[config.mk]
export PLATFORM = asap7
export DESIGN_NAME = spi_peripheral_flat
export DESIGN_NICKNAME = d
export VERILOG_FILES = /design/src/rtl/spi_peripheral_if.sv /design/src/rtl/spi_peripheral.sv /design/src/flat_wrapper.sv
export SDC_FILE = /design/constraint.sdc
export NUM_CORES = 1
export LEC_CHECK = 0
export BUFFER_PORTS_ARGS = -buffer_cell BUFx2_ASAP7_75t_R
export CORE_ASPECT_RATIO = 0.9
export CORE_UTILIZATION = 30
export CORNER = WC
export DETAILED_ROUTE_END_ITERATION = 12
export PLACE_DENSITY = 0.49
export SLEW_MARGIN = 20
export SYNTH_ARGS = -nofsm -noshare
export SYNTH_HDL_FRONTEND = slang
export SYNTH_SLANG_ARGS = --single-unit
[constraint.sdc]
# times in ps, capacitances in fF
create_clock -name i_clk -period 470 [get_ports i_clk]
set_clock_uncertainty 5 [all_clocks]
set_input_delay 47 -clock i_clk [delete_from_list [all_inputs] [get_ports i_clk]]
set_output_delay 47 -clock i_clk [all_outputs]
set_load 0.5 [all_outputs]
[src/rtl/spi_peripheral_if.sv]
`default_nettype none
// ============================================================================
// Module      : spi_peripheral_if
// Description : Pin and host-side bundle for spi_peripheral. o_tx_underrun
//               is present only when SPI_PERIPHERAL_UNDERRUN_EN is defined.
// Revision    : 1.0 - initial release
// ============================================================================
interface spi_peripheral_if;
   logic [1:0] i_mode;
   logic       i_sclk;
   logic       i_cs_n;
   logic       i_copi;
   logic       o_cipo;
   logic       o_cipo_oe;
   logic [7:0] i_tx_data;
   logic       i_tx_load;
   logic       o_tx_ready;
   logic [7:0] o_rx_data;
   logic       o_rx_valid;
   logic       o_busy;
`ifdef SPI_PERIPHERAL_UNDERRUN_EN
   logic       o_tx_underrun;
`endif

   modport slave (
      input  i_mode, i_sclk, i_cs_n, i_copi, i_tx_data, i_tx_load,
      output o_cipo, o_cipo_oe, o_tx_ready, o_rx_data, o_rx_valid, o_busy
`ifdef SPI_PERIPHERAL_UNDERRUN_EN
      , output o_tx_underrun
`endif
   );

   modport master (
      output i_mode, i_sclk, i_cs_n, i_copi, i_tx_data, i_tx_load,
      input  o_cipo, o_cipo_oe, o_tx_ready, o_rx_data, o_rx_valid, o_busy
`ifdef SPI_PERIPHERAL_UNDERRUN_EN
      , input o_tx_underrun
`endif
   );
endinterface
`default_nettype wire

[src/rtl/spi_peripheral.sv]
`default_nettype none
// ============================================================================
// Module      : spi_peripheral
// Description : SPI peripheral (modes 0-3) oversampled in the i_clk domain,
//               with one-byte TX holding buffer and back-to-back byte support.
//               Optional macro SPI_PERIPHERAL_UNDERRUN_EN adds o_tx_underrun.
// Revision    : 1.0 - initial release
// ============================================================================
module spi_peripheral (
   input  logic            i_clk,
   input  logic            i_rst,
   spi_peripheral_if.slave bus
);

   typedef enum logic [1:0] {
      IDLE  = 2'd0,
      LOAD  = 2'd1,
      SHIFT = 2'd2,
      DONE  = 2'd3
   } state_t;

   state_t     r_state;
   state_t     w_state_nxt;

   logic       r_sclk_s1, r_sclk_s2, r_sclk_d;
   logic       r_cs_s1, r_cs_s2, r_cs_d;
   logic       r_copi_s1, r_copi_s2, r_copi_d;
   logic [1:0] r_sync_fill;
   logic       r_armed;
   logic [1:0] r_mode;

   logic [7:0] r_tx_buf;
   logic       r_tx_full;
   logic [7:0] r_tx_sr;
   logic       r_cipo;
   logic [6:0] r_rx_sr;
   logic [2:0] r_bit_cnt;
   logic [7:0] r_rx_data;
   logic       r_rx_valid;

   logic       w_cpol, w_cpha;
   logic       w_sclk_rise, w_sclk_fall;
   logic       w_lead, w_trail;
   logic       w_sample, w_shift;
   logic       w_cs_fall;
   logic       w_accept;
   logic       w_last_bit;
   logic [7:0] w_load_byte;

   assign w_cpol      = r_mode[1];
   assign w_cpha      = r_mode[0];
   assign w_sclk_rise = r_sclk_s2 & ~r_sclk_d;
   assign w_sclk_fall = ~r_sclk_s2 & r_sclk_d;
   assign w_lead      = w_cpol ? w_sclk_fall : w_sclk_rise;
   assign w_trail     = w_cpol ? w_sclk_rise : w_sclk_fall;
   assign w_sample    = w_cpha ? w_trail : w_lead;
   // CPHA=0: the first trailing edge seen in a byte belongs to the previous byte
   assign w_shift     = w_cpha ? w_lead : (w_trail & (r_bit_cnt != 3'd0));
   assign w_cs_fall   = r_armed & ~r_cs_s2 & r_cs_d;
   assign w_accept    = bus.i_tx_load & ~r_tx_full;
   assign w_last_bit  = (r_bit_cnt == 3'd7);
   assign w_load_byte = r_tx_full ? r_tx_buf : 8'h00;

   // Input synchronizers plus edge-detect stage
   always_ff @(posedge i_clk or posedge i_rst) begin
      if (i_rst) begin
         r_sclk_s1 <= 1'b0;
         r_sclk_s2 <= 1'b0;
         r_sclk_d  <= 1'b0;
         r_cs_s1   <= 1'b1;
         r_cs_s2   <= 1'b1;
         r_cs_d    <= 1'b1;
         r_copi_s1 <= 1'b0;
         r_copi_s2 <= 1'b0;
         r_copi_d  <= 1'b0;
      end else begin
         r_sclk_s1 <= bus.i_sclk;
         r_sclk_s2 <= r_sclk_s1;
         r_sclk_d  <= r_sclk_s2;
         r_cs_s1   <= bus.i_cs_n;
         r_cs_s2   <= r_cs_s1;
         r_cs_d    <= r_cs_s2;
         r_copi_s1 <= bus.i_copi;
         r_copi_s2 <= r_copi_s1;
         r_copi_d  <= r_copi_s2;
      end
   end

   // Chip select must be seen genuinely high after reset before a fall counts,
   // so a frame interrupted by reset is never picked up halfway through.
   always_ff @(posedge i_clk or posedge i_rst) begin
      if (i_rst) begin
         r_sync_fill <= 2'd0;
         r_armed     <= 1'b0;
         r_mode      <= 2'b00;
      end else begin
         if (r_sync_fill != 2'd3)
            r_sync_fill <= r_sync_fill + 2'd1;
         if ((r_sync_fill == 2'd3) && r_cs_s2)
            r_armed <= 1'b1;
         if (r_cs_s2)
            r_mode <= bus.i_mode;
      end
   end

   always_ff @(posedge i_clk or posedge i_rst) begin
      if (i_rst)
         r_state <= IDLE;
      else
         r_state <= w_state_nxt;
   end

   always_comb begin
      w_state_nxt = r_state;
      case (r_state)
         IDLE:    if (w_cs_fall) w_state_nxt = LOAD;
         LOAD:    w_state_nxt = SHIFT;
         SHIFT: begin
            if (r_cs_s2)
               w_state_nxt = IDLE;
            else if (w_sample && w_last_bit)
               w_state_nxt = DONE;
         end
         DONE:    w_state_nxt = r_cs_s2 ? IDLE : LOAD;
         default: w_state_nxt = IDLE;
      endcase
   end

   // TX holding buffer; a load accepted during LOAD lands after the transfer
   always_ff @(posedge i_clk or posedge i_rst) begin
      if (i_rst) begin
         r_tx_buf  <= 8'h00;
         r_tx_full <= 1'b0;
      end else begin
         if (w_accept)
            r_tx_buf <= bus.i_tx_data;
         r_tx_full <= w_accept | (r_tx_full & (r_state != LOAD));
      end
   end

   // Shift datapath
   always_ff @(posedge i_clk or posedge i_rst) begin
      if (i_rst) begin
         r_tx_sr    <= 8'h00;
         r_cipo     <= 1'b0;
         r_rx_sr    <= 7'h00;
         r_bit_cnt  <= 3'd0;
         r_rx_data  <= 8'h00;
         r_rx_valid <= 1'b0;
      end else begin
         r_rx_valid <= 1'b0;
         case (r_state)
            IDLE: begin
               r_cipo    <= 1'b0;
               r_bit_cnt <= 3'd0;
            end
            LOAD: begin
               r_bit_cnt <= 3'd0;
               if (w_cpha) begin
                  r_tx_sr <= w_load_byte;
               end else begin
                  r_cipo  <= w_load_byte[7];
                  r_tx_sr <= {w_load_byte[6:0], 1'b0};
               end
            end
            SHIFT: begin
               if (r_cs_s2) begin
                  r_bit_cnt <= 3'd0;
               end else begin
                  if (w_shift) begin
                     r_cipo  <= r_tx_sr[7];
                     r_tx_sr <= {r_tx_sr[6:0], 1'b0};
                  end
                  if (w_sample) begin
                     r_rx_sr   <= {r_rx_sr[5:0], r_copi_d};
                     r_bit_cnt <= r_bit_cnt + 3'd1;
                     if (w_last_bit) begin
                        r_rx_data  <= {r_rx_sr, r_copi_d};
                        r_rx_valid <= 1'b1;
                     end
                  end
               end
            end
            default: ;
         endcase
      end
   end

`ifdef SPI_PERIPHERAL_UNDERRUN_EN
   logic r_tx_underrun;

   always_ff @(posedge i_clk or posedge i_rst) begin
      if (i_rst)
         r_tx_underrun <= 1'b0;
      else if ((r_state == LOAD) && !r_tx_full)
         r_tx_underrun <= 1'b1;
      else if (w_accept)
         r_tx_underrun <= 1'b0;
   end

   assign bus.o_tx_underrun = r_tx_underrun;
`endif

   // CPHA=0 needs bit 7 visible while LOAD is still transferring the buffer
   assign bus.o_cipo     = ((r_state == LOAD) && !w_cpha) ? w_load_byte[7] : r_cipo;
   assign bus.o_cipo_oe  = r_armed & ~r_cs_s2;
   assign bus.o_busy     = r_armed & ~r_cs_s2;
   assign bus.o_tx_ready = ~r_tx_full;
   assign bus.o_rx_data  = r_rx_data;
   assign bus.o_rx_valid = r_rx_valid;

endmodule
`default_nettype wire

[src/flat_wrapper.sv]
// flat-port wrapper written by rule: the top's interface ports become plain ports
module spi_peripheral_flat 
  (i_clk, i_rst, bus_i_mode, bus_i_sclk, bus_i_cs_n, bus_i_copi, bus_i_tx_data, bus_i_tx_load, bus_o_cipo, bus_o_cipo_oe, bus_o_tx_ready, bus_o_rx_data, bus_o_rx_valid, bus_o_busy);
  spi_peripheral_if bus_i ();
  input  logic i_clk;
  input  logic i_rst;
  input wire logic [$bits(bus_i.i_mode)-1:0] bus_i_mode;
  input wire logic [$bits(bus_i.i_sclk)-1:0] bus_i_sclk;
  input wire logic [$bits(bus_i.i_cs_n)-1:0] bus_i_cs_n;
  input wire logic [$bits(bus_i.i_copi)-1:0] bus_i_copi;
  input wire logic [$bits(bus_i.i_tx_data)-1:0] bus_i_tx_data;
  input wire logic [$bits(bus_i.i_tx_load)-1:0] bus_i_tx_load;
  output wire logic [$bits(bus_i.o_cipo)-1:0] bus_o_cipo;
  output wire logic [$bits(bus_i.o_cipo_oe)-1:0] bus_o_cipo_oe;
  output wire logic [$bits(bus_i.o_tx_ready)-1:0] bus_o_tx_ready;
  output wire logic [$bits(bus_i.o_rx_data)-1:0] bus_o_rx_data;
  output wire logic [$bits(bus_i.o_rx_valid)-1:0] bus_o_rx_valid;
  output wire logic [$bits(bus_i.o_busy)-1:0] bus_o_busy;
  assign bus_i.i_mode = bus_i_mode;
  assign bus_i.i_sclk = bus_i_sclk;
  assign bus_i.i_cs_n = bus_i_cs_n;
  assign bus_i.i_copi = bus_i_copi;
  assign bus_i.i_tx_data = bus_i_tx_data;
  assign bus_i.i_tx_load = bus_i_tx_load;
  assign bus_o_cipo = bus_i.o_cipo;
  assign bus_o_cipo_oe = bus_i.o_cipo_oe;
  assign bus_o_tx_ready = bus_i.o_tx_ready;
  assign bus_o_rx_data = bus_i.o_rx_data;
  assign bus_o_rx_valid = bus_i.o_rx_valid;
  assign bus_o_busy = bus_i.o_busy;
  spi_peripheral u_core (.i_clk(i_clk), .i_rst(i_rst), .bus(bus_i));
endmodule
==> key figures, run 1 <==
Drt
  – Vias: 2,462
  – Vias per Instance: 5.85
  – DRC: 0
  – Final WL: 629 um
  – Initial DRC count: 49
  – WL/cell: 1.49 um
  – Final ANT Viol Nets: 0
  – First-pass detailed-route iteration total: 3

Worst setup path
  – Worst path slowest cell: DFFASRHQNx1
  – RR Startpoint: u_core.r_sclk_s2
  – Worst Path Required: 418 ps
  – Delay of the slowest critical-path stage: 121 ps
  – CP Cell Sequence: INVx1 -> NAND2x1 -> OR4x1 -> NAND2x1 -> BUFx2
  – Largest delay share family, worst path: flip-flops
  – Crit Path Max Fanout: 5
  – Worst setup EP type: output pin
  – Reg2reg setup slack: 34 ps
  – CP bufs+invs: 2
  – Critical Setup Path Class: reg2out
  – Reg2reg path depth: 5
  – Startpoint type of the worst setup path: flip-flop
  – CP Data Arrival Time: 398 ps
  – R2R Path End: u_core.r_tx_sr[0]
  – Most used cell along the critical path: NAND2x1

Run
  – Total of max-cap violations: 0

Floorplan
  – Core Rows: 38
  – Die span in y: 12.6 um
  – Starting Density: 31.2%
  – Num ports: 29
  – Total Die Area: 174 um2
  – Die Wd: 13.8 um
  – Core area: 120 um2

CTS
  – H-tree depth: 2
  – Post-CTS sizing: 0
  – TritonCTS Sinks: 53
  – Clock Tree Buf Depth: 2
  – CTS Buf Count: 5
  – CTS tree: done
  – Post-CTS Setup Inserts: 0
  – # hold bufs at CTS: 18
  – Worst-path clk slew: 40 ps
  – Root Driver: BUFx4
  – Worst skew pair latency: 84 ps

Run status
  – Status: complete, no violations

Hold path
  – Hold Path Sink: u_core.r_cs_s1
  – Hold Crit Class: in2reg
  – HP Start: bus_i_cs_n
  – Min-Delay Path Depth: 3

Yosys
  – Cell Area, Synth: 37.5 um2
  – Post-Syn Instances: 243
  – Syn_area_per_cell: 0.154 um2
  – Yosys warns: 1
  – Area contributors post-synth: DFFASRHQNx1, AOI21x1, AND2x2
  – FF+latch count, synth: 53
  – Compound-Gate Fraction of Synth Area: 19.6%
  – Largest family of logic cells by synthesized area: simple AND/OR/NAND/NOR gates
  – Simple-Gate Fraction of Synth Area: 19.7%
  – Synth cell types: 30
  – Largest area contributor in the netlist: DFFASRHQNx1
  – Register area share after synthesis: 53.6%
  – Yosys top cell area share: 53.6%
  – Adder-Cell Fraction of Synth Area: 0%
  – Xor/xnor share of the synthesized area: 0.428%

Cells and area
  – Synth-to-Final Area Change: 22.0%
  – Seq. cell area: 20.1 um2
  – Commonest non-fill, non-tap cell in the layout: BUFx2
  – Footprint of the multi-input gates: 14.9 um2
  – Design Area, Final: 45.7 um2
  – Share of cells above drive strength 1: 34.8%
  – Most frequent cells in the layout: BUFx2, DFFASRHQNx1, TIEHIx1, INVx1, AND2x2
  – Antenna Cells: 0
  – FILL cells: 622
  – Final core occ: 38.0%
  – Nets: 361

STA
  – Final period utilization: 95.7%
  – RSZ-0062 raised after global routing: false
  – Slew margin rel.: 45.0%
  – FMAX: 2220 MHz
  – Fin Setup TNS: 0 ps
  – Fin crit period: 450 ps
  – Worst Max-Slew Pin Slew: 176 ps
  – Slew Limit Fails: 0
  – Final setup viols: 0
  – Hold Vio Cnt, Final: 0

GRT
  – Vias in the first global route: 2,227
  – First-pass GRT wire length: 1040 um
  – Gr usage total: 4.55%
  – Largest net degree at the start of global routing: 29
  – Overflow after GRT: 0

Power
  – Leak: 434 nW
  – Worst IR Drop VDD: 1510 uV
  – Power Dens Cells: 6500 nW/um2

Placed design
  – Placed Area: 43.7 um2
  – GPL Wtd Cong: 0.538
  – DP Wirelength: 457 um
  – # port buffers: 28
## stage by stage
stage | hold WS (ps) | worst slack, ps | power [W] | std cells
2_1_floorplan | 23.1 | 60.2 | 0.000234 | 295
3_3_place_gp | 48.7 | 39.7 | 0.000246 | 396
3_5_place_dp | 48.9 | 33.3 | 0.000246 | 396
4_1_cts | 2.47 | 18.5 | 0.000300 | 421
5_1_grt | 0.0981 | 2.16 | 0.000310 | 421
6_report | 6.59 | 20.2 | 0.000297 | 421
## power by group
part           switching [W]  internal, W   total, W
combinational      0.0000398    0.0000536  0.0000937
clock              0.0000303    0.0000223  0.0000526
sequential         0.0000246     0.000126   0.000151
total              0.0000946     0.000202   0.000297
## synthesized netlist by cell type
cell type,instances
DFFASRHQNx1,53
AO221x2,1
BUFx6f,2
OAI21x1,1
BUFx2,6
INVx2,2
OA211x2,10
AND5x1,1
NAND2x2,2
AOI22x1,8
AND4x1,1
OA21x2,10
TIEHIx1,1
AND2x2,21
NOR2x1,4
XOR2x2,1
NOR3x1,1
AND3x1,10
NAND3x1,1
INVx4,1
OR3x1,10
NAND2x1,16
AO32x1,2
INVx1,26
INVx3,1
BUFx3,4
AO21x1,17
OR4x1,5
AOI21x1,17
OR2x2,8
## registers in the layout, summed over array words and instances, names as in the netlist, 2 cells and up
signal and count:
u_core.bus.o_rx_data 8, u_core.r_bit_cnt 3, u_core.r_mode 2, u_core.r_rx_sr 7, u_core.r_state 2, u_core.r_sync_fill 2
u_core.r_tx_buf 8, u_core.r_tx_sr 8
## layout make-up
| cell class | instances | area share, % |
|---|---|---|
| inverters | 30 | 3.12 |
| repair buffers | 55 | 8.86 |
| flip-flops and latches | 53 | 43.9 |
| tie cells | 53 | 5.07 |
| multi-input cells | 147 | 32.5 |
| well taps | 76 | 4.85 |
| clock buffers | 7 | 1.66 |
## worst max path at each step
stage	from	end	slack (ps)	depth (start not counted)
2_1_floorplan	u_core.r_state[1]	u_core.r_tx_sr[0]	60	8
3_3_place_gp	u_core.r_sclk_s2	u_core.r_tx_sr[0]	40	5
4_1_cts	u_core.r_state[0]	bus_o_cipo	19	5
5_1_grt	u_core.r_state[0]	bus_o_cipo	2	5
6_report	u_core.r_state[0]	bus_o_cipo	20	5
3_5_place_dp	u_core.r_mode[1]	u_core.r_tx_sr[0]	33	5
## worst reg2reg max path, delay by kind of cell (launching register included)
family	cells	stage delay, ps
compound gates	2	164
flops	1	134
simple gates	2	85
buf+inv	1	24
## cells by family after synthesis
logic type                Yosys count
other                               1
xor gates and xnor gates            1
AOI/OAI and AO/OA                  66
and+or+nand+nor                    80
buffers and inverters              42
DFF                                53
## metal layers
layer	vias up	track usage, %	wire [um]
M1	962	-	-
M5	0	1.63	20
M3	89	7.94	282
M2	1393	11.4	291
M7	-	0	0
M6	0	0	0
M4	18	1.56	35
No activity file was read; power rests on OpenSTA's default activity.
==> run 2, diff against run 1 <==
- ABC_AREA: unset -> 1
==> run 2 against run 1 <==
Compared with the run above:
- non-clock buffer count is 16 higher
- highest routed layer unchanged
- cell count is 22% higher
- critical path type is now reg2reg
- first-iteration DRC count is 20% lower
- synthesized area is 17% higher
==> key figures, run 2 <==
Yosys
  – Yosys top cell area share: 45.8%
  – Synth cell types: 32
  – Syn_area_per_cell: 0.141 um2
  – Yosys warns: 1
  – Ys async rst share: 100%
  – Register area share after synthesis: 45.8%
  – Ys flop type: DFFASRHQNx1
  – Post-Syn Instances: 311
  – Commonest cells in the netlist: DFFASRHQNx1, INVx1, NAND2x1
  – Cell Area, Synth: 43.9 um2
  – Largest area contributor in the netlist: DFFASRHQNx1
  – Top-count cell post-synth: DFFASRHQNx1
  – Area contributors post-synth: DFFASRHQNx1, NAND2x1, OAI21x1
  – FF+latch count, synth: 53

Cells and area
  – Nets: 444
  – Most frequent cells in the layout: BUFx2, DFFASRHQNx1, TIEHIx1, NAND2x1, INVx1
  – Share of cells above drive strength 1: 24.7%
  – Fin cells: 513
  – Design Area, Final: 53.8 um2
  – Antenna Cells: 0
  – Commonest non-fill, non-tap cell in the layout: BUFx2
  – FILL cells: 715
  – Synth-to-Final Area Change: 22.5%

Placed design
  – DP Wirelength: 545 um
  – Placed Cells incl. Taps: 474
  – Placed Area: 50.2 um2
  – GPL Wtd Cong: 0.523
  – # port buffers: 28

Worst setup path
  – CP Cell Sequence: INVx8 -> OAI21x1 -> NAND2x2 -> NOR2x2 -> INVx3 -> AOI21x1 -> NAND2x1 -> NAND2x1
  – Reg2reg setup slack: 19 ps
  – Worst setup EP type: flip-flop
  – Most used cell along the critical path: NAND2x1
  – Worst Path Required: 525 ps
  – Startpoint type of the worst setup path: flip-flop
  – RR Startpoint: u_core.r_sclk_s2
  – Crit Path Max Fanout: 8
  – Delay of the slowest critical-path stage: 149 ps
  – R2R Path End: u_core.r_tx_sr[3]
  – Crit path launch: u_core.r_sclk_s2
  – Worst setup endpoint: u_core.r_tx_sr[3]
  – Reg2reg path depth: 8
  – Worst path slowest cell: DFFASRHQNx1
  – CP Data Arrival Time: 506 ps
  – Critical Setup Path Class: reg2reg

Floorplan
  – Num ports: 29
  – Die Wd: 14.8 um
  – Die span in y: 13.5 um
  – Core area: 144 um2
  – Starting Density: 30.5%
  – Core Rows: 42
  – Total Die Area: 199 um2

Run
  – Total of max-cap violations: 0

GRT
  – Gr usage total: 4.76%
  – Largest net degree at the start of global routing: 35
  – First-pass GRT wire length: 1200 um
  – Vias in the first global route: 2,597
  – Overflow after GRT: 0

CTS
  – CTS Buf Count: 5
  – Worst-path clk slew: 43 ps
  – CTS tree: done
  – H-tree depth: 2
  – Root Driver: BUFx4
  – Worst skew pair latency: 88 ps
  – TritonCTS Sinks: 53
  – Clock Tree Buf Depth: 2

Power
  – Total power: 0.000374 W
  – Leak: 480 nW
  – Power Dens Cells: 6960 nW/um2
  – Worst IR Drop VDD: 2400 uV

STA
  – Hold Vio Cnt, Final: 0
  – Final setup viols: 0
  – RSZ-0062 raised after global routing: false
  – Fin crit period: 451 ps
  – FMAX: 2220 MHz
  – Worst Max-Slew Pin Slew: 153 ps
  – Fin Setup TNS: 0 ps
  – Final period utilization: 96.0%
  – Slew Limit Fails: 0
  – Slew margin rel.: 52.2%

Drt
  – DR top layer: M5
  – Initial DRC count: 39
  – M3 wire length: 338 um
  – WL M2: 339 um
  – Vias: 2,878
  – Final ANT Viol Nets: 0
  – M4 routed WL: 41 um
  – Final WL: 743 um
  – First-pass detailed-route iteration total: 4
  – WL/cell: 1.45 um
  – Vias per Instance: 5.61
  – DRC: 0

Run status
  – Status: complete, no violations

Hold path
  – Hold Crit Class: in2async
## run 2: cell types whose count changed in the layout (fill, tap and decap cells not counted), moves of 8 or more
| cell | previous run | this run |
|---|---|---|
| NOR2x1 | 4 | 16 |
| OAI21x1 | 1 | 34 |
| OR3x1 | 10 | 2 |
| BUFx2 | 55 | 64 |
| INVx1 | 25 | 49 |
| NAND2x1 | 16 | 50 |
| AND2x2 | 21 | 4 |
| NAND3x1 | 1 | 11 |
| OA211x2 | 10 | 0 |
## run 2: repair_timing
item	CTS	global route
setup buffers	1	3
resized for setup	0	2
endpoints found under the setup margin	1	1
cloned	0	0
endpoints found under the hold margin	13	10
hold buffers	20	5
## run 2: worst max-delay path: cells and delay by family, from the launching register on
kind	cells	cell delay, ps
AOI/OAI and AO/OA	2	114
buffers and inverters	2	44
DFF	1	149
and+or+nand+nor	4	108
## run 2: worst min path at each step
stage / startpoint / endpoint
after CTS: bus_i_mode[0] / u_core.r_mode[0]
after global placement: bus_i_copi / u_core.r_copi_s1
after detailed placement: bus_i_cs_n / u_core.r_cs_s1
after global routing: i_rst / u_core.r_sclk_s2
final: i_rst / u_core.r_sclk_s2
after floorplan: bus_i_copi / u_core.r_copi_s1
## run 2: area by class of cell
class | count | area [um2] | area share [%]
clock inverters | 1 | 0.102 | 0.190
inverters | 60 | 2.97 | 5.53
repair buffers | 71 | 5.69 | 10.6
multi-input cells | 184 | 19.3 | 35.8
clock buffers | 7 | 0.889 | 1.65
tie cells | 53 | 2.32 | 4.31
well taps | 84 | 2.45 | 4.55
flip-flops and latches | 53 | 20.1 | 37.4
## run 2: per-stage QoR
step | util, % | setup slack (ps) | hold WS (ps)
4_1_cts | 36.6 | 2.87 | 0.398
2_1_floorplan | - | 63.4 | 23.1
3_5_place_dp | 34.9 | 23.9 | 48.9
5_1_grt | 37.4 | 1.72 | 4.25
6_report | 37.4 | 18.7 | 10.4
3_3_place_gp | 34.9 | 28.2 | 48.9
## run 2: routing by layer
layer  track usage (%)  up-vias
M2                11.7     1613
M4                1.92       26
M5                1.60        0
M6                   0        0
M3                8.33       88
M1                   -     1151
M7                   0        -
## run 2: report_power, final
part	leakage (nW)	switching, W	internal [W]
combinational	346	0.000106	0.0000703
sequential	116	0.0000158	0.000118
clock	17.6	0.0000340	0.0000288
total	480	0.000156	0.000217
## run 2: cell families (layout without fill, tap and decap cells)
| kind of cell | after synthesis | count (layout) | share of synthesized area, % |
|---|---|---|---|
| other | 1 | 53 | 0.0996 |
| AO/OA/AOI/OAI | 79 | 79 | 19.6 |
| buffers and inverters | 73 | 139 | 10.4 |
| AND/OR/NAND/NOR | 104 | 104 | 23.8 |
| flip-flops | 53 | 53 | 45.8 |
| XOR/XNOR | 1 | 1 | 0.365 |
==> run 3, diff against run 2 <==
- RECOVER_POWER: unset -> 100
==> run 3 against run 2 <==
Compared with the run above:
- flip-flop and latch count stayed put
- utilization is 0.30 points lower
- largest power group unchanged
- setup slack stayed put
- highest routed layer unchanged
==> key figures, run 3 (synthesized netlist as in run 2, its figures left out) <==
Run status
  – Status: complete, no violations

Worst setup path
  – CP Cell Sequence: INVx8 -> OAI21x1 -> NAND2x2 -> NOR2x2 -> INVx3 -> AOI21x1 -> NAND2x1 -> NAND2x1
  – Worst setup EP type: flip-flop
  – Reg2reg path depth: 8
  – Worst setup endpoint: u_core.r_tx_sr[3]
  – Critical Setup Path Class: reg2reg
  – Delay of the slowest critical-path stage: 149 ps
  – Worst path slowest cell: DFFASRHQNx1
  – RR Startpoint: u_core.r_sclk_s2
  – Reg2reg setup slack: 19 ps
  – Crit Path Max Fanout: 8
  – R2R Path End: u_core.r_tx_sr[3]
  – Worst Path Required: 525 ps
  – Startpoint type of the worst setup path: flip-flop
  – Most used cell along the critical path: NAND2x1
  – CP Data Arrival Time: 506 ps
  – Crit path launch: u_core.r_sclk_s2

Cells and area
  – Most frequent cells in the layout: BUFx2, DFFASRHQNx1, TIEHIx1, INVx1, NAND2x1
  – Commonest non-fill, non-tap cell in the layout: BUFx2
  – FILL cells: 722
  – Share of cells above drive strength 1: 24.2%
  – Antenna Cells: 0
  – Synth-to-Final Area Change: 21.5%
  – Nets: 444

STA
  – RSZ-0062 raised after global routing: false
  – Final period utilization: 96.0%
  – Slew Limit Fails: 0
  – Hold Worst Slack: 12.3 ps
  – Fin Setup TNS: 0 ps
  – Hold Vio Cnt, Final: 0
  – Final setup viols: 0
  – Worst Max-Slew Pin Slew: 153 ps
  – FMAX: 2220 MHz
  – Fin crit period: 451 ps
  – Slew margin rel.: 52.2%

Drt
  – Initial DRC count: 39
  – M4 routed WL: 41 um
  – WL M2: 338 um
  – Final WL: 742 um
  – DRC: 0
  – M3 wire length: 338 um
  – WL/cell: 1.45 um
  – First-pass detailed-route iteration total: 4
  – Final ANT Viol Nets: 0
  – Vias: 2,877
  – Vias per Instance: 5.61

Floorplan
  – Die span in y: 13.5 um
  – Total Die Area: 199 um2
  – Core area: 144 um2
  – Starting Density: 30.5%
  – Core Rows: 42
  – Num ports: 29
  – Die Wd: 14.8 um

Run
  – Total of max-cap violations: 0

Placed design
  – # port buffers: 28
  – DP Wirelength: 545 um
  – GPL Wtd Cong: 0.523

GRT
  – First-pass GRT wire length: 1200 um
  – Largest net degree at the start of global routing: 35
  – Overflow after GRT: 0
  – Gr usage total: 4.76%
  – Vias in the first global route: 2,597

Power
  – Leak: 468 nW
  – Power Dens Cells: 6990 nW/um2
  – Worst IR Drop VDD: 2400 uV

CTS
  – Worst skew pair latency: 88 ps
  – H-tree depth: 2
  – Worst-path clk slew: 43 ps
  – Root Driver: BUFx4
  – CTS Buf Count: 5
  – TritonCTS Sinks: 53
  – CTS tree: done
  – Clock Tree Buf Depth: 2

Hold path
  – Hold Crit Class: in2reg
run 3: area by class of cell:
class	instances	area (um2)	area share, %
well taps	84	2.45	4.59
clock inverters	1	0.102	0.191
inverters	60	2.95	5.52
clock buffers	7	0.889	1.67
multi-input cells	184	19.3	36.1
flip-flops and latches	53	20.1	37.7
repair buffers	71	5.28	9.89
tie cells	53	2.32	4.35
run 3: critical path, delay by kind of cell (launching register included):
kind	cells	cell delay, ps
DFF	1	149
AOI/OAI and AO/OA	2	114
and+or+nand+nor	4	108
buffers and inverters	2	44
run 3: timing repair:
item / CTS / global route
pin swaps: 0 / 0
setup buffers: 1 / 3
hold buffers: 20 / 5
endpoints found under the setup margin: 1 / 1
endpoints found under the hold margin: 13 / 10
gates resized for setup: 0 / 2
run 3: how the worst min path moves through the flow:
stage / from / endpoint / slack, ps / cells after the start
global placement: bus_i_copi / u_core.r_copi_s1 / 49 / 1
detailed placement: bus_i_cs_n / u_core.r_cs_s1 / 49 / 1
global route: bus_i_tx_load / u_core.r_tx_buf[4] / 7 / 3
finish: bus_i_tx_load / u_core.r_tx_buf[6] / 12 / 3
floorplan: bus_i_copi / u_core.r_copi_s1 / 23 / 0
CTS: bus_i_mode[0] / u_core.r_mode[0] / 0.4 / 3
run 3: layer usage:
| layer | up-vias | part of all wire [%] | track usage [%] |
|---|---|---|---|
| M1 | 1151 | - | - |
| M5 | 0 | 3.1 | 1.60 |
| M2 | 1612 | 46 | 11.7 |
| M4 | 26 | 5.5 | 1.92 |
| M6 | 0 | 0 | 0 |
| M3 | 88 | 46 | 8.33 |
| M7 | - | 0 | 0 |
run 3: through the flow:
stage	util, %	power [W]	area, um2	worst slack [ps]	cells
after floorplan	-	0.000286	46.2	63.4	363
after detailed placement	34.9	0.000307	50.2	23.9	474
final	37.1	0.000373	53.3	18.7	513
after global routing	37.1	0.000390	53.3	1.72	513
after CTS	36.6	0.000374	52.7	2.87	503
after global placement	34.9	0.000307	50.2	28.2	474
run 3: where the power goes:
part           switching [W]  internal, W  leakage, nW
registers          0.0000158     0.000118          116
logic               0.000106    0.0000693          334
clock network      0.0000340    0.0000288         17.6
